This run uses the ASAP7 PDK with modified .lib files. The gates' delay, capacitance and power values were changed, so the results differ from those of the original ASAP7. The other PDK files (.lef, .gds, wire RC) are unchanged.

==> src/rtl/gf_int_divider.sv <==
// gf_int_divider: iterative bit-serial divider, one quotient bit per clock.
//
// Computes quotient and remainder of two WIDTH-bit operands in one of two modes,
// chosen per operation by gf_option:
//   0 - unsigned integer division (restoring compare-and-subtract)
//   1 - GF(2) polynomial division (carry-less subtract, i.e. XOR)
//
// Compile-time option: define GF_DIV_GF_MODE_EN to build the GF(2) datapath.
// Without it gf_option is ignored and every operation is integer division;
// timing is identical in both builds.
//
// Ports:
//   clk         in   rising-edge clock
//   rst         in   asynchronous active-high reset
//   start       in   request, accepted only in idle
//   gf_option   in   mode, captured with start
//   a, b        in   dividend / divisor, captured with start
//   busy        out  operation in progress (run and finish states)
//   done        out  one-cycle pulse, results valid
//   quotient    out  held until the next accepted start
//   remainder   out  held until the next accepted start
//   div_by_zero out  captured divisor was zero; held like the results
module gf_int_divider #(
  parameter int unsigned WIDTH = 32
) (
  input  logic             clk,
  input  logic             rst,
  input  logic             start,
  input  logic             gf_option,
  input  logic [WIDTH-1:0] a,
  input  logic [WIDTH-1:0] b,
  output logic             busy,
  output logic             done,
  output logic [WIDTH-1:0] quotient,
  output logic [WIDTH-1:0] remainder,
  output logic             div_by_zero
);

  localparam int unsigned CntW = (WIDTH > 1) ? $clog2(WIDTH) : 1;

  typedef enum logic [1:0] {
    StIdle,
    StRun,
    StFin
  } state_e;

  state_e r_state, w_state_next;

  // r_a shifts left each step so its MSB is always the next dividend bit.
  logic [WIDTH-1:0] r_a;
  logic [WIDTH-1:0] r_b;
  logic [WIDTH-1:0] r_q;
  // Between steps the partial remainder is always below the divisor, so only
  // WIDTH bits are stored; the WIDTH+1-bit value exists only after the shift.
  logic [WIDTH-1:0] r_rem;
  logic [CntW-1:0]  r_cnt;
  logic [WIDTH-1:0] r_quotient;
  logic [WIDTH-1:0] r_remainder;
  logic             r_div_by_zero;

  logic [WIDTH:0]   w_shift;
  logic [WIDTH+1:0] w_diff;
  logic             w_int_take;
  logic             w_take;
  logic [WIDTH-1:0] w_rem_next;
  logic [WIDTH-1:0] w_q_next;
  logic             w_last;
  logic             w_unused;

`ifdef GF_DIV_GF_MODE_EN
  logic             r_gf;
  logic [CntW-1:0]  r_deg;
  logic [CntW-1:0]  w_deg;
  logic [WIDTH-1:0] w_shift_lo;
  logic             w_gf_take;

  // Degree of the divisor polynomial: index of its highest set bit.
  always_comb begin
    w_deg = '0;
    for (int unsigned i = 0; i < WIDTH; i++) begin
      if (b[i]) w_deg = CntW'(i);
    end
  end

  assign w_shift_lo = w_shift[WIDTH-1:0];
  assign w_gf_take  = w_shift_lo[r_deg];
  // Remainder degree stays below deg(b) <= WIDTH-1, so bit WIDTH of the shifted
  // value is always zero in GF mode.
  assign w_unused   = w_diff[WIDTH];
`else
  assign w_unused   = w_diff[WIDTH] ^ gf_option;
`endif

  // One iteration: bring in the next dividend bit, then try to subtract.
  assign w_shift    = {r_rem, r_a[WIDTH-1]};
  assign w_diff     = {1'b0, w_shift} - {2'b00, r_b};
  assign w_int_take = ~w_diff[WIDTH+1];

  always_comb begin
    w_take     = w_int_take;
    w_rem_next = w_int_take ? w_diff[WIDTH-1:0] : w_shift[WIDTH-1:0];
`ifdef GF_DIV_GF_MODE_EN
    if (r_gf) begin
      w_take     = w_gf_take;
      w_rem_next = w_gf_take ? (w_shift[WIDTH-1:0] ^ r_b) : w_shift[WIDTH-1:0];
    end
`endif
  end

  assign w_q_next = (r_q << 1) | WIDTH'(w_take);
  assign w_last   = (r_cnt == CntW'(WIDTH - 1));

  // FSM next state and status outputs.
  always_comb begin
    w_state_next = r_state;
    busy         = 1'b1;
    done         = 1'b0;
    unique case (r_state)
      StIdle: begin
        busy = 1'b0;
        if (start) w_state_next = (b == '0) ? StFin : StRun;
      end
      StRun: begin
        if (w_last) w_state_next = StFin;
      end
      StFin: begin
        done         = 1'b1;
        w_state_next = StIdle;
      end
      default: w_state_next = StIdle;
    endcase
  end

  always_ff @(posedge clk or posedge rst) begin
    if (rst) begin
      r_state <= StIdle;
    end else begin
      r_state <= w_state_next;
    end
  end

  always_ff @(posedge clk or posedge rst) begin
    if (rst) begin
      r_a           <= '0;
      r_b           <= '0;
      r_q           <= '0;
      r_rem         <= '0;
      r_cnt         <= '0;
      r_quotient    <= '0;
      r_remainder   <= '0;
      r_div_by_zero <= 1'b0;
`ifdef GF_DIV_GF_MODE_EN
      r_gf          <= 1'b0;
      r_deg         <= '0;
`endif
    end else begin
      unique case (r_state)
        StIdle: begin
          if (start) begin
            r_a   <= a;
            r_b   <= b;
            r_q   <= '0;
            r_rem <= '0;
            r_cnt <= '0;
`ifdef GF_DIV_GF_MODE_EN
            r_gf  <= gf_option;
            r_deg <= w_deg;
`endif
            // Divide by zero skips the iterations and publishes immediately.
            if (b == '0) begin
              r_quotient    <= '1;
              r_remainder   <= a;
              r_div_by_zero <= 1'b1;
            end
          end
        end
        StRun: begin
          r_a   <= r_a << 1;
          r_rem <= w_rem_next;
          r_q   <= w_q_next;
          r_cnt <= r_cnt + CntW'(1);
          if (w_last) begin
            r_quotient    <= w_q_next;
            r_remainder   <= w_rem_next;
            r_div_by_zero <= 1'b0;
          end
        end
        default: ;
      endcase
    end
  end

  assign quotient    = r_quotient;
  assign remainder   = r_remainder;
  assign div_by_zero = r_div_by_zero;

endmodule

==> config.mk <==
export PLATFORM = asap7
export DESIGN_NAME = gf_int_divider
export DESIGN_NICKNAME = d
export VERILOG_FILES = /design/src/rtl/gf_int_divider.sv
export SDC_FILE = /design/constraint.sdc
export NUM_CORES = 1
export LEC_CHECK = 0
export BC_NLDM_LIB_FILES = /design/modified/asap7sc7p5t_AO_RVT_FF_nldm_211120.lib /design/modified/asap7sc7p5t_INVBUF_RVT_FF_nldm_220122.lib /design/modified/asap7sc7p5t_OA_RVT_FF_nldm_211120.lib /design/modified/asap7sc7p5t_SIMPLE_RVT_FF_nldm_211120.lib /design/modified/asap7sc7p5t_SEQ_RVT_FF_nldm_220123.lib
export BUFFER_PORTS_ARGS = -buffer_cell BUFx4_ASAP7_75t_R
export CORE_UTILIZATION = 55
export CORNER = BC
export DETAILED_ROUTE_END_ITERATION = 6
export PLACE_DENSITY = 0.76
export SKIP_LAST_GASP = 1
export SYNTH_ARGS = -nofsm -noshare
export SYNTH_HDL_FRONTEND = slang
export SYNTH_SLANG_ARGS = --single-unit
==> constraint.sdc <==
# times in ps, capacitances in fF
create_clock -name clk -period 910 [get_ports clk]
set_clock_uncertainty 20 [all_clocks]
set_input_delay 45.5 -clock clk [delete_from_list [all_inputs] [get_ports clk]]
set_output_delay 45.5 -clock clk [all_outputs]
set_load 2 [all_outputs]
==> asap7_excerpts/config.mk <==
# Some lines of asap7/config.mk
# A value set with ?= is a default, which the design's own settings replace.
export DONT_USE_CELLS          = *x1p*_ASAP7* *xp*_ASAP7*
export DONT_USE_CELLS          += SDF* ICG*
export MIN_ROUTING_LAYER       ?= M2
export MIN_CLK_ROUTING_LAYER   ?= M4
export MAX_ROUTING_LAYER       ?= M7
==> asap7_excerpts/tech.lef <==
# Some lines of asap7/lef/asap7_tech_1x_201209.lef
LAYER M1
  TYPE ROUTING ;
  DIRECTION VERTICAL ;
  PITCH 0.036 ;
  WIDTH 0.018 ;
END M1
LAYER M2
  TYPE ROUTING ;
  DIRECTION HORIZONTAL ;
  WIDTH 0.018 ;
  PITCH 0.045 0.036 ;
END M2
LAYER M3
  TYPE ROUTING ;
  DIRECTION VERTICAL ;
  PITCH 0.036 ;
  WIDTH 0.018 ;
END M3
LAYER M4
  TYPE ROUTING ;
  DIRECTION HORIZONTAL ;
  PITCH 0.048 ;
  WIDTH 0.024 ;
END M4
LAYER M5
  TYPE ROUTING ;
  DIRECTION VERTICAL ;
  PITCH 0.048 ;
  WIDTH 0.024 ;
END M5
LAYER M6
  TYPE ROUTING ;
  DIRECTION HORIZONTAL ;
  PITCH 0.064 ;
  WIDTH 0.032 ;
END M6
LAYER M7
  TYPE ROUTING ;
  DIRECTION VERTICAL ;
  PITCH 0.064 ;
  WIDTH 0.032 ;
  TYPE ROUTING ;
  DIRECTION VERTICAL ;
END M7
# Some lines of asap7/lef/asap7sc7p5t_28_R_1x_220121a.lef
SITE asap7sc7p5t
  CLASS CORE ;
  SIZE 0.054 BY 0.270 ;
END asap7sc7p5t
==> asap7_excerpts/setRC.tcl <==
# Some lines of asap7/setRC.tcl
# kohm/um and fF/um, for estimates until the routed wires are extracted.
set_layer_rc -layer M2 -resistance 4.62311E-02 -capacitance 1.84542E-01
set_layer_rc -layer M3 -resistance 3.63251E-02 -capacitance 1.53955E-01
set_layer_rc -layer M4 -resistance 2.03083E-02 -capacitance 1.89434E-01
set_layer_rc -layer M5 -resistance 1.93005E-02 -capacitance 1.71593E-01
set_layer_rc -layer M6 -resistance 1.18619E-02 -capacitance 1.76146E-01
set_layer_rc -layer M7 -resistance 1.25311E-02 -capacitance 1.47030E-01
set_wire_rc -signal -resistance 3.23151E-02 -capacitance 1.73323E-01
set_wire_rc -clock -resistance 5.13971E-02 -capacitance 1.44549E-01
==> asap7_excerpts/modified/cells.lib <==
/* Modified .lib (not the original ASAP7 values) */
/* An excerpt, not the whole library; the values are the modified ones that the flow read. Cells:
   for some kinds of gate, the type with the most instances after synthesis of the first run. It
   also covers part of the worst setup path after synthesis of the first run. Some of that path's
   arcs have their delay table, with only the index points near the path's slews and loads. Where
   several tables fit an arc's edges, the slowest sets its delay; tables that set no delay on this
   path are left out. Further tables are examples, with their first few index points only. Units and
   nominal conditions, the same in each file, are given once. Other cells, attributes and tables are
   omitted. */
/* /design/modified/asap7sc7p5t_AO_RVT_FF_nldm_211120.lib (modified) */
library (asap7sc7p5t_AO_RVT_FF_nldm_211120) {
  delay_model : table_lookup;
  capacitive_load_unit (1,ff);
  leakage_power_unit : "1pW";
  time_unit : "1ps";
  voltage_unit : "1V";
  nom_voltage : 0.77;
  lu_table_template (delay_template_7x7_x1) {
    variable_1 : input_net_transition;
    variable_2 : total_output_net_capacitance;
  }
  cell (AO21x1_ASAP7_75t_R) {
    area : 0.08748;
    leakage_power () {
      value : 86.936;
    }
    pin (Y) {
      direction : output;
      function : "(A1 * A2) + (B)";
    }
    pin (A1) {
      direction : input;
      capacitance : 0.75021;
    }
    pin (A2) {
      direction : input;
      capacitance : 0.767349;
    }
    pin (B) {
      direction : input;
      capacitance : 0.7677;
    }
  }
  cell (AO32x1_ASAP7_75t_R) {
    area : 0.11664;
    pin (Y) {
      direction : output;
      function : "(A1 * A2 * A3) + (B1 * B2)";
      timing () {
        related_pin : "A1";
        timing_sense : positive_unate;
        timing_type : combinational;
        when : "(A2 * A3 * B1 * !B2)";
        cell_fall (delay_template_7x7_x1) {
          index_1 ("5, 10, 20");
          index_2 ("2.88, 5.76, 11.52");
          values ( \
            "26.2876, 33.6729, 47.6282", \
            "27.3827, 34.7816, 48.7302", \
            "29.5985, 36.9941, 50.9465" \
          );
        }
      }
    }
    pin (A1) {
      direction : input;
      capacitance : 0.672679;
    }
    pin (A2) {
      direction : input;
      capacitance : 0.568382;
    }
    pin (A3) {
      direction : input;
      capacitance : 0.626112;
    }
    pin (B1) {
      direction : input;
      capacitance : 0.58795;
    }
    pin (B2) {
      direction : input;
      capacitance : 0.536138;
    }
  }
}
/* /design/modified/asap7sc7p5t_INVBUF_RVT_FF_nldm_220122.lib (modified) */
library (asap7sc7p5t_INVBUF_RVT_FF_nldm_211120) {
  lu_table_template (delay_template_7x7_x1) {
    variable_1 : input_net_transition;
    variable_2 : total_output_net_capacitance;
  }
  cell (BUFx2_ASAP7_75t_R) {
    area : 0.0729;
    leakage_power () {
      value : 73.062;
    }
    pin (Y) {
      direction : output;
      function : "A";
    }
    pin (A) {
      direction : input;
      capacitance : 0.675139;
    }
  }
  cell (BUFx6f_ASAP7_75t_R) {
    area : 0.1458;
    pin (Y) {
      direction : output;
      function : "A";
      timing () {
        related_pin : "A";
        timing_sense : positive_unate;
        timing_type : combinational;
        cell_rise (delay_template_7x7_x1) {
          index_1 ("10, 20, 40");
          index_2 ("5.76, 11.52, 23.04");
          values ( \
            "18.9233, 22.7381, 29.8029", \
            "22.2701, 26.1014, 33.209", \
            "26.8828, 30.81, 37.9152" \
          );
        }
      }
    }
    pin (A) {
      direction : input;
      capacitance : 1.5598;
    }
  }
  cell (INVx1_ASAP7_75t_R) {
    area : 0.04374;
    leakage_power () {
      value : 23.8098;
    }
    pin (Y) {
      direction : output;
      function : "!A";
      timing () {
        related_pin : "A";
        timing_sense : negative_unate;
        timing_type : combinational;
        cell_rise (delay_template_7x7_x1) {
          index_1 ("5, 10");
          index_2 ("0.72, 1.44");
          values ( \
            "5.81731, 8.02926", \
            "7.47277, 9.91282" \
          );
        }
      }
    }
    pin (A) {
      direction : input;
      capacitance : 0.854645;
    }
  }
}
/* /design/modified/asap7sc7p5t_OA_RVT_FF_nldm_211120.lib (modified) */
library (asap7sc7p5t_OA_RVT_FF_nldm_211120) {
  lu_table_template (delay_template_7x7_x1) {
    variable_1 : input_net_transition;
    variable_2 : total_output_net_capacitance;
  }
  power_lut_template (power_template_7x7_x1) {
    variable_1 : input_transition_time;
    variable_2 : total_output_net_capacitance;
  }
  cell (OA211x2_ASAP7_75t_R) {
    area : 0.11664;
    pin (Y) {
      direction : output;
      function : "(A1 * B * C) + (A2 * B * C)";
      timing () {
        related_pin : "A2";
        timing_sense : positive_unate;
        timing_type : combinational;
        cell_fall (delay_template_7x7_x1) {
          index_1 ("20, 40");
          index_2 ("1.44, 2.88");
          values ( \
            "22.6242, 24.9926", \
            "27.4166, 29.7656" \
          );
        }
      }
    }
    pin (A1) {
      direction : input;
      capacitance : 0.535754;
    }
    pin (A2) {
      direction : input;
      capacitance : 0.564715;
    }
    pin (B) {
      direction : input;
      capacitance : 0.432647;
    }
    pin (C) {
      direction : input;
      capacitance : 0.442788;
    }
  }
  cell (OA21x2_ASAP7_75t_R) {
    area : 0.10206;
    leakage_power () {
      value : 126.681;
    }
    pin (Y) {
      direction : output;
      function : "(A1 * B) + (A2 * B)";
      internal_power () {
        related_pin : "B";
        when : "(!A1 * A2)";
        rise_power (power_template_7x7_x1) {
          index_1 ("5, 10");
          index_2 ("1.44, 2.88, 5.76");
          values ( \
            "0.187935, 0.196632, 0.206324", \
            "0.182828, 0.190948, 0.201155" \
          );
        }
      }
    }
    pin (A1) {
      direction : input;
      capacitance : 0.612173;
    }
    pin (A2) {
      direction : input;
      capacitance : 0.642005;
    }
    pin (B) {
      direction : input;
      capacitance : 0.629958;
    }
  }
}
/* /design/modified/asap7sc7p5t_SIMPLE_RVT_FF_nldm_211120.lib (modified) */
library (asap7sc7p5t_SIMPLE_RVT_FF_nldm_250407) {
  lu_table_template (delay_template_7x7) {
    variable_1 : input_net_transition;
    variable_2 : total_output_net_capacitance;
  }
  power_lut_template (power_template_7x7) {
    variable_1 : input_transition_time;
    variable_2 : total_output_net_capacitance;
  }
  cell (AND2x2_ASAP7_75t_R) {
    area : 0.08748;
    cell_leakage_power : 97.7868;
    leakage_power () {
      value : 97.7868;
    }
    pin (Y) {
      direction : output;
      function : "(A * B)";
      timing () {
        related_pin : "B";
        timing_sense : positive_unate;
        timing_type : combinational;
        cell_fall (delay_template_7x7) {
          index_1 ("20, 40, 80");
          index_2 ("1.44, 2.88");
          values ( \
            "17.268, 19.3179", \
            "21.6932, 23.8727", \
            "27.9496, 30.2983" \
          );
        }
      }
    }
    pin (A) {
      direction : input;
      capacitance : 0.786083;
    }
    pin (B) {
      direction : input;
      capacitance : 0.802045;
    }
  }
  cell (MAJx2_ASAP7_75t_R) {
    area : 0.13122;
    cell_leakage_power : 152.24;
    leakage_power () {
      value : 152.24;
    }
    pin (Y) {
      direction : output;
      function : "(A * B) + (A * C) + (B * C)";
      timing () {
        related_pin : "A";
        timing_sense : positive_unate;
        timing_type : combinational;
        cell_rise (delay_template_7x7) {
          index_1 ("5, 10, 20");
          index_2 ("1.44, 2.88");
          values ( \
            "18.4204, 21.2703", \
            "20.0213, 22.8668", \
            "23.1882, 26.0252" \
          );
        }
      }
    }
    pin (A) {
      direction : input;
      capacitance : 0.673291;
    }
    pin (B) {
      direction : input;
      capacitance : 1.27571;
    }
    pin (C) {
      direction : input;
      capacitance : 1.0986;
    }
  }
  cell (NAND2x1_ASAP7_75t_R) {
    area : 0.08748;
    cell_leakage_power : 54.0369;
    leakage_power () {
      value : 54.0369;
    }
    pin (Y) {
      direction : output;
      function : "(!A) + (!B)";
      internal_power () {
        related_pin : "B";
        rise_power (power_template_7x7) {
          index_1 ("5, 10");
          index_2 ("0.72, 1.44, 2.88");
          values ( \
            "0.287481, 0.31431, 0.338857", \
            "0.2622, 0.285476, 0.31255" \
          );
        }
      }
    }
    pin (A) {
      direction : input;
      capacitance : 1.56452;
    }
    pin (B) {
      direction : input;
      capacitance : 1.5668;
    }
  }
  cell (NAND3x2_ASAP7_75t_R) {
    area : 0.2916;
    pin (Y) {
      direction : output;
      function : "(!A) + (!B) + (!C)";
      timing () {
        related_pin : "B";
        timing_sense : negative_unate;
        timing_type : combinational;
        cell_rise (delay_template_7x7) {
          index_1 ("40, 80");
          index_2 ("2.88, 5.76");
          values ( \
            "19.3292, 23.8775", \
            "26.2296, 32.1713" \
          );
        }
      }
    }
    pin (A) {
      direction : input;
      capacitance : 4.19209;
    }
    pin (B) {
      direction : input;
      capacitance : 4.09036;
    }
    pin (C) {
      direction : input;
      capacitance : 3.79509;
    }
  }
  cell (NOR2x1_ASAP7_75t_R) {
    area : 0.08748;
    cell_leakage_power : 37.157;
    leakage_power () {
      value : 37.157;
    }
    pin (Y) {
      direction : output;
      function : "(!A * !B)";
      timing () {
        related_pin : "A";
        timing_sense : negative_unate;
        timing_type : combinational;
        cell_rise (delay_template_7x7) {
          index_1 ("5, 10");
          index_2 ("0.72, 1.44, 2.88");
          values ( \
            "6.72714, 8.60009, 12.2633", \
            "7.93548, 9.86821, 13.5498" \
          );
        }
      }
    }
    pin (A) {
      direction : input;
      capacitance : 1.48164;
    }
    pin (B) {
      direction : input;
      capacitance : 1.5017;
    }
  }
  cell (OR2x2_ASAP7_75t_R) {
    area : 0.08748;
    cell_leakage_power : 97.1871;
    leakage_power () {
      value : 97.1871;
    }
    pin (Y) {
      direction : output;
      function : "(A) + (B)";
    }
    pin (A) {
      direction : input;
      capacitance : 0.729131;
    }
    pin (B) {
      direction : input;
      capacitance : 0.726493;
    }
  }
  cell (OR5x1_ASAP7_75t_R) {
    area : 0.11664;
    pin (Y) {
      direction : output;
      function : "(A) + (B) + (C) + (D) + (E)";
      timing () {
        related_pin : "A";
        timing_sense : positive_unate;
        timing_type : combinational;
        cell_fall (delay_template_7x7) {
          index_1 ("20, 40, 80");
          index_2 ("0.72, 1.44");
          values ( \
            "43.3447, 48.2118", \
            "50.9873, 55.9418", \
            "62.4678, 67.2775" \
          );
        }
      }
    }
    pin (A) {
      direction : input;
      capacitance : 0.720522;
    }
    pin (B) {
      direction : input;
      capacitance : 0.663547;
    }
    pin (C) {
      direction : input;
      capacitance : 0.661002;
    }
    pin (D) {
      direction : input;
      capacitance : 0.661518;
    }
    pin (E) {
      direction : input;
      capacitance : 0.713294;
    }
  }
  cell (TIEHIx1_ASAP7_75t_R) {
    area : 0.04374;
    cell_leakage_power : 1.05511;
    leakage_power () {
      value : 1.05511;
    }
    pin (H) {
      direction : output;
      function : "1";
    }
  }
  cell (XNOR2x1_ASAP7_75t_R) {
    area : 0.17496;
    pin (Y) {
      direction : output;
      function : "(A * B) + (!A * !B)";
      timing () {
        related_pin : "B";
        timing_sense : positive_unate;
        timing_type : combinational;
        when : "A";
        cell_fall (delay_template_7x7) {
          index_1 ("40, 80, 160");
          index_2 ("1.44, 2.88, 5.76, 11.52");
          values ( \
            "24.6596, 28.0185, 34.323, 46.5266", \
            "30.9542, 34.3903, 40.6881, 52.9148", \
            "39.7811, 43.3926, 49.78, 61.9358" \
          );
        }
      }
    }
    pin (A) {
      direction : input;
      capacitance : 1.63078;
    }
    pin (B) {
      direction : input;
      capacitance : 1.64826;
    }
  }
  cell (XNOR2x2_ASAP7_75t_R) {
    area : 0.16038;
    cell_leakage_power : 118.861;
    leakage_power () {
      value : 118.861;
    }
    pin (Y) {
      direction : output;
      function : "(A * B) + (!A * !B)";
    }
    pin (A) {
      direction : input;
      capacitance : 1.04977;
    }
    pin (B) {
      direction : input;
      capacitance : 0.98391;
    }
  }
}
/* /design/modified/asap7sc7p5t_SEQ_RVT_FF_nldm_220123.lib (modified) */
library (asap7sc7p5t_SEQ_RVT_FF_nldm_220123) {
  lu_table_template (delay_template_7x7) {
    variable_1 : input_net_transition;
    variable_2 : total_output_net_capacitance;
  }
  power_lut_template (passive_power_template_7x1) {
    variable_1 : input_transition_time;
  }
  cell (DFFASRHQNx1_ASAP7_75t_R) {
    area : 0.37908;
    leakage_power () {
      value : 289.82;
    }
    pin (QN) {
      direction : output;
      function : "IQN";
      timing () {
        related_pin : "CLK";
        timing_sense : non_unate;
        timing_type : rising_edge;
        cell_fall (delay_template_7x7) {
          index_1 ("5, 10, 20");
          index_2 ("5.76, 11.52, 23.04");
          values ( \
            "84.021, 107.169, 148.491", \
            "86.3081, 109.456, 150.742", \
            "90.4877, 113.631, 154.909" \
          );
        }
      }
    }
    pin (CLK) {
      direction : input;
      capacitance : 0.699381;
      internal_power () {
        when : "(!D * !RESETN * !SETN * !QN)";
        rise_power (passive_power_template_7x1) {
          index_1 ("5, 10");
          values ( \
            "0.39471, 0.388999" \
          );
        }
      }
    }
    pin (D) {
      direction : input;
      capacitance : 0.866566;
    }
    pin (RESETN) {
      direction : input;
      capacitance : 1.11604;
    }
    pin (SETN) {
      direction : input;
      capacitance : 1.6186;
    }
    ff (IQN,IQNN) {
      clear : "!SETN";
      clocked_on : "CLK";
      next_state : "!D";
      preset : "!RESETN";
    }
  }
}
Results with the modified .lib:
[After elaboration in Yosys (flattened, before gate mapping)]
Index checks and enable logic that the tools add are counted.
Widths: inputs -> output; s select.
Cells by class
  bitwise operators: 2
  reductions and logical operators: 7
  equal/unequal tests: 6
  mux-type cells: 26
  add/sub/neg operators: 2
Operator list (number)
  $mux 32: 9
  $pmux 32 s2: 4
  $pmux 31 s2: 1
  $sub 33x32->34: 1
  $logic_not 32->1: 1
  $or 32x1->32: 1
  $pmux 5 s2: 1
  $mux 2: 3
  $ne 2x2->1 const B: 3
  $reduce_and 2->1: 3
  $add 5x1->5 const B: 1
  $eq 5x5->1 const B: 1
  $mux 1: 5
  $mux 5: 1
  $pmux 2 s2: 1
  $reduce_and 4->1: 1
  $eq 2x1->1 const B: 1
  $eq 2x2->1 const B: 1
  $logic_not 2->1: 1
  $pmux 1 s2: 1
  $reduce_bool 2->1: 1
  $not 1->1: 1
Word-level totals
  word-level logic and storage cells: 52
  bits of input ports: 68
  register bits after elaboration: 199
  output and inout bits: 67

[Logic depth before layout (Yosys ltp)]
Gate-level depths: netlist of the first run.
  word-level depth: 5
  depth in mapped cells: 12
  mapped depth without buffers: 11

[Worst setup path after synthesis of the first run]
OpenSTA, ideal clock, no wires.
  path type: register to register
  start: register r_b[5]
  end: register r_rem[28]
  period minus slack after synthesis: 401.8 ps
  required time: 881.6 ps
  buffers on the path: 1
  stages on the path, launching flop included: 11
  setup slack: 508.2 ps
  arrival time: 373.5 ps
  setup time: 8.4 ps
  cell sequence: DFFASRHQNx1 > XNOR2x1 > AND2x2 > AO32x1 > OA211x2 > OR3x2 > NAND3x2 > BUFx6f > AOI211x1 > OR5x1 > AO21x2
Between the ends
  cells in the longest elaborated chain, start to end: 3
RTL lines
  start, declared: RTL line 51  | logic [WIDTH-1:0] r_b;
  start signal, assigned: RTL line 145  | r_b <= '0;
  start signal, assigned: RTL line 161  | r_b <= b;
  $sub 33x32->34: RTL line 96  | assign w_diff = {1'b0, w_shift} - {2'b00, r_b};
  $mux 32: RTL line 101  | w_rem_next = w_int_take ? w_diff[WIDTH-1:0] : w_shift[WIDTH-1:0];
  $pmux 32 s2: RTL line 157  | unique case (r_state)
  end signal, assigned: RTL line 179  | r_rem <= w_rem_next;
  end, declared: RTL line 55  | logic [WIDTH-1:0] r_rem;
Every way passes these cells.
A chain may end at the register's enable or synchronous reset.

[Worst setup path in the final report of the first run]
  start: register r_state[1]
  end: register r_remainder[22] (netlist: remainder[22])
Between the ends
  cells in the longest elaborated chain, start to end: 3
  elaborated cells on any way between the ends: 8
  those cells by class: 4 x eq/ne; 1 x mux; 3 x reduce/logical
RTL lines
  start, declared: RTL line 47  | state_e r_state, w_state_next;
  start signal, assigned: RTL line 136  | r_state <= StIdle;
  start signal, assigned: RTL line 138  | r_state <= w_state_next;
  $eq 2x1->1 or $logic_not 2->1 (tied branches): RTL line 157
  $ne 2x2->1 (no line) or $reduce_bool 2->1 (tied branches)
  $reduce_and 4->1 (no line)
  end signal, assigned: RTL line 184  | r_remainder <= w_rem_next;
  end, declared: RTL line 58  | logic [WIDTH-1:0] r_remainder;
Parallel ways exist; a longest one is shown, timed or not.

[Cells and area after synthesis of the first run, for the excerpt's cell types]
Cells by type
  DFFASRHQNx1: number 199, area 75.437 sq um
  INVx1: number 130, area 5.686 sq um
  NAND2x1: number 109, area 9.535 sq um
  OA21x2: number 86, area 8.777 sq um
  BUFx2: number 79, area 5.759 sq um
  AO21x1: number 72, area 6.299 sq um
  AND2x2: number 66, area 5.774 sq um
  OA211x2: number 53, area 6.182 sq um
  OR2x2: number 41, area 3.587 sq um
  XNOR2x2: number 38, area 6.094 sq um
  AO32x1: number 15, area 1.750 sq um
  NOR2x1: number 13, area 1.137 sq um
  MAJx2: number 6, area 0.787 sq um
  OR5x1: number 6, area 0.700 sq um
  XNOR2x1: number 2, area 0.350 sq um
  BUFx6f: number 2, area 0.292 sq um
  NAND3x2: number 1, area 0.292 sq um
  TIEHIx1: number 1, area 0.044 sq um
  types not in the excerpt (28): number 359, area 48.639 sq um
  all cells: number 1278, area 187.120 sq um

[Worst setup path after synthesis of the first run, arc by arc]
OpenSTA, ideal clock, no wires.
Start of the path
  path type: register to register
  clock arrival at the launching flip-flop: 0.0 ps
Arc by arc
  DFFASRHQNx1: timing arc CLK->QN, transitions rise->fall, input slew 0.0 ps, load capacitance 5.82 fF, cell delay 82.0 ps, output arrival 82.0 ps
  XNOR2x1: timing arc B->Y, transitions fall->fall, input slew 60.7 ps, load capacitance 3.25 fF, cell delay 32.1 ps, output arrival 114.1 ps
  AND2x2: timing arc B->Y, transitions fall->fall, input slew 28.4 ps, load capacitance 0.67 fF, cell delay 18.0 ps, output arrival 132.1 ps
  AO32x1: timing arc A1->Y, transitions fall->fall, input slew 5.5 ps, load capacitance 3.71 fF, cell delay 28.5 ps, output arrival 160.6 ps
  OA211x2: timing arc A2->Y, transitions fall->fall, input slew 23.3 ps, load capacitance 0.82 fF, cell delay 22.4 ps, output arrival 183.0 ps
  OR3x2: timing arc C->Y, transitions fall->fall, input slew 8.2 ps, load capacitance 8.32 fF, cell delay 55.3 ps, output arrival 238.4 ps
  NAND3x2: timing arc B->Y, transitions fall->rise, input slew 41.6 ps, load capacitance 4.59 fF, cell delay 22.3 ps, output arrival 260.7 ps
  BUFx6f: timing arc A->Y, transitions rise->rise, input slew 24.8 ps, load capacitance 11.52 fF, cell delay 27.2 ps, output arrival 287.9 ps
  AOI211x1: timing arc A2->Y, transitions rise->fall, input slew 20.0 ps, load capacitance 0.72 fF, cell delay 16.4 ps, output arrival 304.3 ps
  OR5x1: timing arc A->Y, transitions fall->fall, input slew 20.1 ps, load capacitance 1.33 fF, cell delay 47.5 ps, output arrival 351.8 ps
  AO21x2: timing arc B->Y, transitions fall->fall, input slew 22.5 ps, load capacitance 0.86 fF, cell delay 21.7 ps, output arrival 373.5 ps
End of the path
  arrival time: 373.5 ps
  required time: 881.6 ps
  setup slack: 508.2 ps

Results with the modified .lib:
==> impl_results.md, run 1 <==
- Largest net degree at the start of global routing: around 120
- Failing checks: hold timing
- Main synth FF type: DFFASRHQNx1
- Placer Congestion: ~0.63
- Vias in the first global route: approximately 14000
- Cts hold-fix bufs: ~260
- P_int: around 2 mW
- Detail Placement HPWL: around 3.0 mm
- Post-route non-filler standard cell count: between 1500 and 2000
- WS Path Type: register to register
- Fin. max-slew vios: 0
- Final setup vio count: 0
- FILL cells: 1669
- Synth area leader: DFFASRHQNx1
- LEAKAGE: between 100 and 150 nW
- RSZ-0062 raised after global routing: false
- Synth top area cells: DFFASRHQNx1 40%, NAND2x1 5.1%, OA21x2 4.7%, AOI22x1 4.0%, AO21x1 3.4%
- Worst skew pair latency: around 97 ps
- CTS Buf Count: 17
- Largest family of logic cells by synthesized area: compound AO/OA/AOI/OAI gates
- Sequential power share: 24.8%
- Mapped Area: roughly 190 um2
- I/O pin count: 135
- 1st-pass router iterations: 4
- DR WL/cell: roughly 2.3 um
- Critical Path Sink Type: register
- Die width: roughly 20 um
- Initial DRC count: between 400 and 500
- Crit path buf inv count: 1
- Root Driver: BUFx4
- IR drop worst, VDD: 6.09 mV
- Crit-path cells: AND2x2 > OA21x2 > OR3x4 > BUFx3 > OR3x1 > AOI22x1
- DIE AREA: 418 um2
- Post-synthesis instance total: approximately 1300
- FP Rows: 68
- Die Span Y: a little over 20 um
- Worst slew pin tran: around 280 ps
- Combinational share of power: between 60% and 70%
- Hold_ws: -0.0524 ps
- Clock Sinks: approximately 200
- CTS resizes: 0
- Minimum clock period: between 500 and 600 ps
- CP peak stage delay: around 130 ps
- Post-synthesis xor/xnor area fraction: under 10%
- Async SR Flop Fraction: 100%
- Simple-gate share of the synthesized area: ~16%
- Total wire length: ~4.4 mm
- Adder-cell area share of the yosys netlist: less than 1%
- Max cap viols: 0
- Net Switching: 1.41 mW
- First-pass GRT wire length: a little under 7 mm
- Share of cells above drive strength 1: a little over two fifths
- Tot Pwr: between 3 and 4 mW
- Core area: between 300 and 400 um2
- Setup Fix Bufs, Post-CTS: 0
- Max Fanout on Critical Path: 43
- Worst min path class: input port to asynchronous set/reset pin
- Final TNS setup: 0 ps
- Commonest cells post-synth: 199 x DFFASRHQNx1, 130 x INVx1, 109 x NAND2x1
- Slowest CP cell: DFFASRHQNx1
- CTS tree: built
- H-tree depth: 4
- Post-detailed-route DRC marker count: 0
- Delay-heaviest family, CP: simple AND/OR/NAND/NOR gates
- Sw frac: roughly two fifths
- Port Buf Inserts: roughly 130
- Initial core utilization: a little under three fifths
- Clk pin slew, worst setup/hold paths: between 20 and 25 ps
- Relative slew slack: approximately 11%
- Via count: about 15000
- Worst path required time: just under 1000 ps
- Fin. Hold Viols: 1
- Clock Power Share: around 12%
- Worst setup SP type: register
- CTS max path bufs: 2
- Synth warn: 1
- Worst EP arrival: between 600 and 700 ps
- Final Net Count: around 1900
- Synth unique cells: between 40 and 50
- PwrDens: approximately 15000 mW/mm2
- Synth-to-Final Area Change: 24.7%
- Syn Area/Cell: 0.146 um2
- Period utilization: 60.8%
- Most used standard cell by instance count after synthesis: DFFASRHQNx1
- Placed insts: approximately 1700
- Post-DR vias/cell: roughly 7.6
- Highest clock rate: 1810 MHz
- Complex-gate fraction of the synthesized area: 32.2%
- Yosys reg bits: approximately 200
- DRT antenna net count: 0
- Residual overflow from global routing: 0
- Sequential-to-total area share from yosys stat: around two fifths
- GRT Total Usage: 13.0%
- Yosys top cell area share: 40.3%
- Status: finished, violations left
- # diodes: 0
## worst register-to-register path: cells and delay by family (launching register included)
family	cells	stage delay, ps
compound gates	2	47
buf+inv	1	89
flops	1	129
simple gates	3	247
## power groups by stage
| stage | Sequential, mW | Clock [mW] | Combinational, mW |
|---|---|---|---|
| finish | 0.847 | 0.391 | 2.17 |
| global placement | 0.854 | 0 | 2.04 |
| global route | 0.856 | 0.401 | 2.23 |
| CTS | 0.845 | 0.392 | 2.15 |
| detailed placement | 0.857 | 0 | 2.05 |
| floorplan | 0.805 | 0 | 1.82 |
## layout by cell type, fill, tap and decap left out, drive strengths merged, types with 32 or more instances in the layout
cell / count
AND2: 66
AND3: 32
AO21: 73
AOI21: 41
AOI22: 51
BUF: 419
DFFASRHQN: 199
INV: 135
NAND2: 109
OA21: 86
OA211: 53
OR2: 41
TIEHI: 199
XNOR2: 40
## final cells by class
type | count | area, um2 | share of cell area (%)
clock inverters | 11 | 2.71 | 1.16
well taps | 136 | 3.97 | 1.70
flip-flops and latches | 199 | 75.4 | 32.3
repair buffers | 398 | 33.2 | 14.2
clock buffers | 21 | 4.45 | 1.91
inverters | 131 | 5.77 | 2.47
multi-input cells | 858 | 99.2 | 42.5
tie cells | 199 | 8.70 | 3.73
## path summary, 6_finish.rpt
path / from / end / slack (ps) / depth (start not counted)
max: r_state[1]$_DFFE_PP0P_ / remainder[22]$_DFFE_PP0P_ / 357 / 6
min: rst / quotient[26]$_DFFE_PP0P_ / -0.05 / 5
max reg2reg: r_state[1]$_DFFE_PP0P_ / remainder[22]$_DFFE_PP0P_ / 357 / 6
min reg2reg: r_a[30]$_DFFE_PP0P_ / r_a[30]$_DFFE_PP0P_ / 37 / 1
max in group asynchronous: rst / r_b[17]$_DFFE_PP0P_ / 654 / 6
min in group clk: start / r_a[0]$_DFFE_PP0P_ / 5 / 5
## cell families after synthesis
group                    after synthesis
other                                  1
AO/OA/AOI/OAI                        474
XOR/XNOR                              48
buffers and inverters                220
AND/OR/NAND/NOR                      329
adder cells (fa/ha/maj)                7
flip-flops                           199
## metal layers
layer	wire [um]	global-route usage, %	up-vias
M1	-	-	5403
M2	1440	28.3	8342
M3	2430	29.1	1006
M4	444	2.33	127
M5	126	3.00	0
M6	0	0	0
M7	0	0	-
## flip-flops by register name, summed over array words and instances (netlist names)
name / cells
r_state: 2
remainder: 32
r_rem: 32
r_b: 32
r_q: 31
quotient: 32
r_cnt: 5
div_by_zero: 1
r_a: 32
## through the flow
step	area, um2	setup WS (ps)	hold WS [ps]	utilization, %
5_1_grt	233	350	1.02	69.0
4_1_cts	233	366	0.544	69.0
6_report	233	357	-0.0524	69.0
3_3_place_gp	207	336	36.2	61.4
2_1_floorplan	196	276	23.7	-
3_5_place_dp	207	343	36.8	61.4
No activity file was read; power rests on OpenSTA's default activity.
==> inputs of run 2 (changes only) <==
--- a/config.mk
+++ b/config.mk
@@ -5,12 +5,13 @@
 export SDC_FILE = /design/constraint.sdc
 export NUM_CORES = 1
 export LEC_CHECK = 0
+export ABC_AREA = 1
 export BC_NLDM_LIB_FILES = /design/modified/asap7sc7p5t_AO_RVT_FF_nldm_211120.lib /design/modified/asap7sc7p5t_INVBUF_RVT_FF_nldm_220122.lib /design/modified/asap7sc7p5t_OA_RVT_FF_nldm_211120.lib /design/modified/asap7sc7p5t_SIMPLE_RVT_FF_nldm_211120.lib /design/modified/asap7sc7p5t_SEQ_RVT_FF_nldm_220123.lib
 export BUFFER_PORTS_ARGS = -buffer_cell BUFx4_ASAP7_75t_R
 export CORE_UTILIZATION = 55
 export CORNER = BC
 export DETAILED_ROUTE_END_ITERATION = 6
-export PLACE_DENSITY = 0.76
+export PLACE_DENSITY = 0.79
 export SKIP_LAST_GASP = 1
 export SYNTH_ARGS = -nofsm -noshare
 export SYNTH_HDL_FRONTEND = slang
==> constraint.sdc (replaced) <==
# times in ps, capacitances in fF
create_clock -name clk -period 450 [get_ports clk]
set_clock_uncertainty 20 [all_clocks]
set_input_delay 22.5 -clock clk [delete_from_list [all_inputs] [get_ports clk]]
set_output_delay 22.5 -clock clk [all_outputs]
set_load 2 [all_outputs]
Results with the modified .lib:
==> run 2 against run 1 <==
The flow now finishes without violations. Via count shrank 1.2%. Non-clock buffer count grew 82. Flip-flop and latch count is the same. Clock power grew 93%. Wire length shrank 3.8%. Hold slack gained 1.4 ps.
==> impl_results.md, run 2 <==
- Fin. max-slew vios: 0 (unchanged)
- Max cap viols: 0 (unchanged)
- Root Driver: BUFx4
- Commonest cells post-synth: 234 x INVx1, 199 x DFFASRHQNx1, 193 x NAND2x1
- Clock Sinks: 199 (unchanged)
- M3 wire length: 2.22 mm (-8.8%)
- Residual overflow from global routing: 0 (unchanged)
- Final Net Count: 2110 (+13%)
- Most used standard cell by instance count after synthesis: INVx1
- Fin. Hold Viols: 0 (-1)
- Hold EP: remainder[17]$_DFFE_PP0P_
- Tot Pwr: 7.01 mW (+110%)
- CTS Buf Count: 17 (unchanged)
- Total wire length: 4.28 mm (-3.8%)
- Initial core utilization: 55.9% (+0.53 points)
- Post-synthesis instance total: 1415 (+11%)
- FP Rows: 68 (unchanged)
- GRT Total Usage: 12.3% (-0.63 points)
- PwrDens: 28900 mW/mm2 (+98%)
- Top routing layer used: M7
- Core area: 340 um2 (+0.59%)
- Worst reg2reg path endpoint: remainder[23]$_DFFE_PP0P_
- Hold Crit Start: a[17]
- Largest net degree at the start of global routing: 80 (-35%)
- Die width: 20.6 um (+0.69%)
- WS Path Type: register to register
- Status: finished, final reports clean
- Yosys top cell area share: 39.7% (-0.61 points)
- Post-DR vias/cell: 6.71 (-12%)
- Leading cell type in the layout, fill and taps excluded: BUFx2
- Placer Congestion: 0.569 (-9.6%)
- Initial DRC count: 407 (-1.7%)
- I/O pin count: 135 (unchanged)
- Die Span Y: 20.6 um (+0.69%)
- Worst skew pair latency: 104 ps (+7 ps)
- RSZ-0062 raised after global routing: false
- Syn Area/Cell: 0.134 um2 (-8.3%)
- Worst slew pin tran: 237 ps (-47.2 ps)
- Slowest CP cell: DFFASRHQNx1
- Yosys reg bits: 199 (unchanged)
- Synth area leader: DFFASRHQNx1
- Vias in the first global route: 14000 (+3.3%)
- Clk pin slew, worst setup/hold paths: 29 ps (+4 ps)
- Minimum clock period: 428 ps (-125 ps)
- Worst path required time: 505 ps (-458 ps)
- Crit-path cells: NOR2x1 > AND3x1 > AO21x1 > AND2x2 > NAND2x2 > INVx4 > NAND2x1 > BUFx2 > OAI21x1 > INVx1
- Period utilization: 95.2% (+34 points)
- WL M2: 1.45 mm (+0.76%)
- Crit path buf inv count: 3 (+2)
- M4 wire len: 471 um (+6.1%)
- CP peak stage delay: 88 ps (-41 ps)
- Synth-to-Final Area Change: 27.4%
- Share of cells above drive strength 1: 34.9% (-8.9 points)
- DRT antenna net count: 0 (unchanged)
- Port Buf Inserts: 133 (unchanged)
- WHS Path Cells: 8
- Worst reg2reg path depth: 10 (+4)
- Post-route non-filler standard cell count: 2190 (+12%)
- Via count: 14700 (-1.2%)
- Highest clock rate: 2330 MHz (+29%)
- H-tree depth: 4 (unchanged)
- First-pass GRT wire length: 6.87 mm (-0.67%)
- DR WL/cell: 1.95 um (-14%)
- Synth top area cells: DFFASRHQNx1 40%, OAI21x1 9.5%, NAND2x1 8.9%, NOR2x1 5.6%, INVx1 5.4%
- Worst setup SP type: register
- R2r setup slk: 22 ps (-335 ps)
- CTS tree: built
- # diodes: 0 (unchanged)
- Synth warn: 1 (unchanged)
- Worst min path class: input port to register
- LEAKAGE: 126 nW (+1.3%)
- Worst r2r src: r_cnt[0]$_DFFE_PP0P_
- Post-detailed-route DRC marker count: 0 (unchanged)
- Final setup vio count: 0 (unchanged)
- Max Fanout on Critical Path: 45 (+4.7%)
- Worst EP arrival: 484 ps (-123 ps)
- Mapped Area: 190 um2 (+1.5%)
- Synth unique cells: 34 (-26%)
- Relative slew slack: 25.9% (+15 points)
- Sequential-to-total area share from yosys stat: 39.7% (-0.61 points)
- Critical Path Sink Type: register
- CTS max path bufs: 2 (unchanged)
- Delay-heaviest family, CP: simple AND/OR/NAND/NOR gates
- Async SR Flop Fraction: 100% (unchanged)
- Most frequent cells in the layout: 331 x BUFx2, 232 x INVx1, 199 x DFFASRHQNx1, 199 x TIEHIx1, 193 x NAND2x1
- DIE AREA: 424 um2 (+1.4%)
- Placed insts: 1827 (+9.9%)
- Main synth FF type: DFFASRHQNx1
- Detail Placement HPWL: 2.89 mm (-3.9%)
- Final TNS setup: 0 ps (unchanged)
- 1st-pass router iterations: 4 (unchanged)
- IR drop worst, VDD: 12.4 mV (+100%)
## run 2: how the worst max path moves through the flow
stage	from	endpoint	slack [ps]	cells past startpoint
2_1_floorplan	r_rem[1]$_DFFE_PP0P_	remainder[29]$_DFFE_PP0P_	103	13
6_report	r_cnt[0]$_DFFE_PP0P_	remainder[23]$_DFFE_PP0P_	22	10
3_3_place_gp	r_cnt[0]$_DFFE_PP0P_	remainder[22]$_DFFE_PP0P_	48	9
5_1_grt	r_cnt[0]$_DFFE_PP0P_	remainder[23]$_DFFE_PP0P_	11	10
4_1_cts	r_cnt[0]$_DFFE_PP0P_	remainder[23]$_DFFE_PP0P_	20	10
3_5_place_dp	r_cnt[0]$_DFFE_PP0P_	remainder[22]$_DFFE_PP0P_	42	9
## run 2: routing by layer
metal / up-vias / GRT usage [%]
M4: 145 / 2.99
M7: - / 0.0527
M6: 2 / 0.0147
M3: 956 / 26.0
M1: 5532 / -
M5: 2 / 3.04
M2: 8057 / 28.0
## run 2: cells by family after synthesis
kind of cell | Yosys count | share of synthesized area (%)
buf+inv | 312 | 9.17
flops | 199 | 39.7
compound gates | 364 | 21.8
simple gates | 460 | 22.6
fa+ha+maj | 2 | 0.176
xor+xnor | 77 | 6.55
other cells | 1 | 0.0230
## run 2: per-stage QoR
stage | cell area, um2 | setup WS [ps] | hold WS [ps] | utilization, %
floorplan | 199 | 103 | 0.855 | -
global placement | 211 | 48.3 | 16.7 | 62.2
detailed placement | 211 | 42.1 | 17.3 | 62.2
CTS | 242 | 20.1 | 1.75 | 71.2
global route | 242 | 11.5 | 1.18 | 71.2
finish | 242 | 21.5 | 1.38 | 71.2
## run 2: power breakdown
part	internal, mW	switching (mW)
Clock	0.384	0.369
Combinational	2.19	2.54
Sequential	1.22	0.307
## run 2: area by class of cell
type                            count  area (um2)
Clock inverter                     11        2.42
Timing Repair Buffer              480        39.6
Inverter                          241        10.8
Tap cell                          136        3.97
Multi-Input combinational cell    903        97.1
Clock buffer                       21        4.02
Sequential cell                   199        75.4
Tie cell                          199        8.70
Fill cell                        1618        98.0
## run 2: tightest hold or removal path, cell delays in order
cell and delay (ps):
BUFx2 14, BUFx2 16, BUFx4 23, BUFx2 18, NAND2x1 8, BUFx2 19
AND3x1 18, AOI21x1 8
## run 2: timing repair
item,in CTS,in global routing
resized for setup,0,1
hold buffers,330,1
setup endpoints to repair,0,1
setup buffers,0,0
endpoints found under the hold margin,296,1
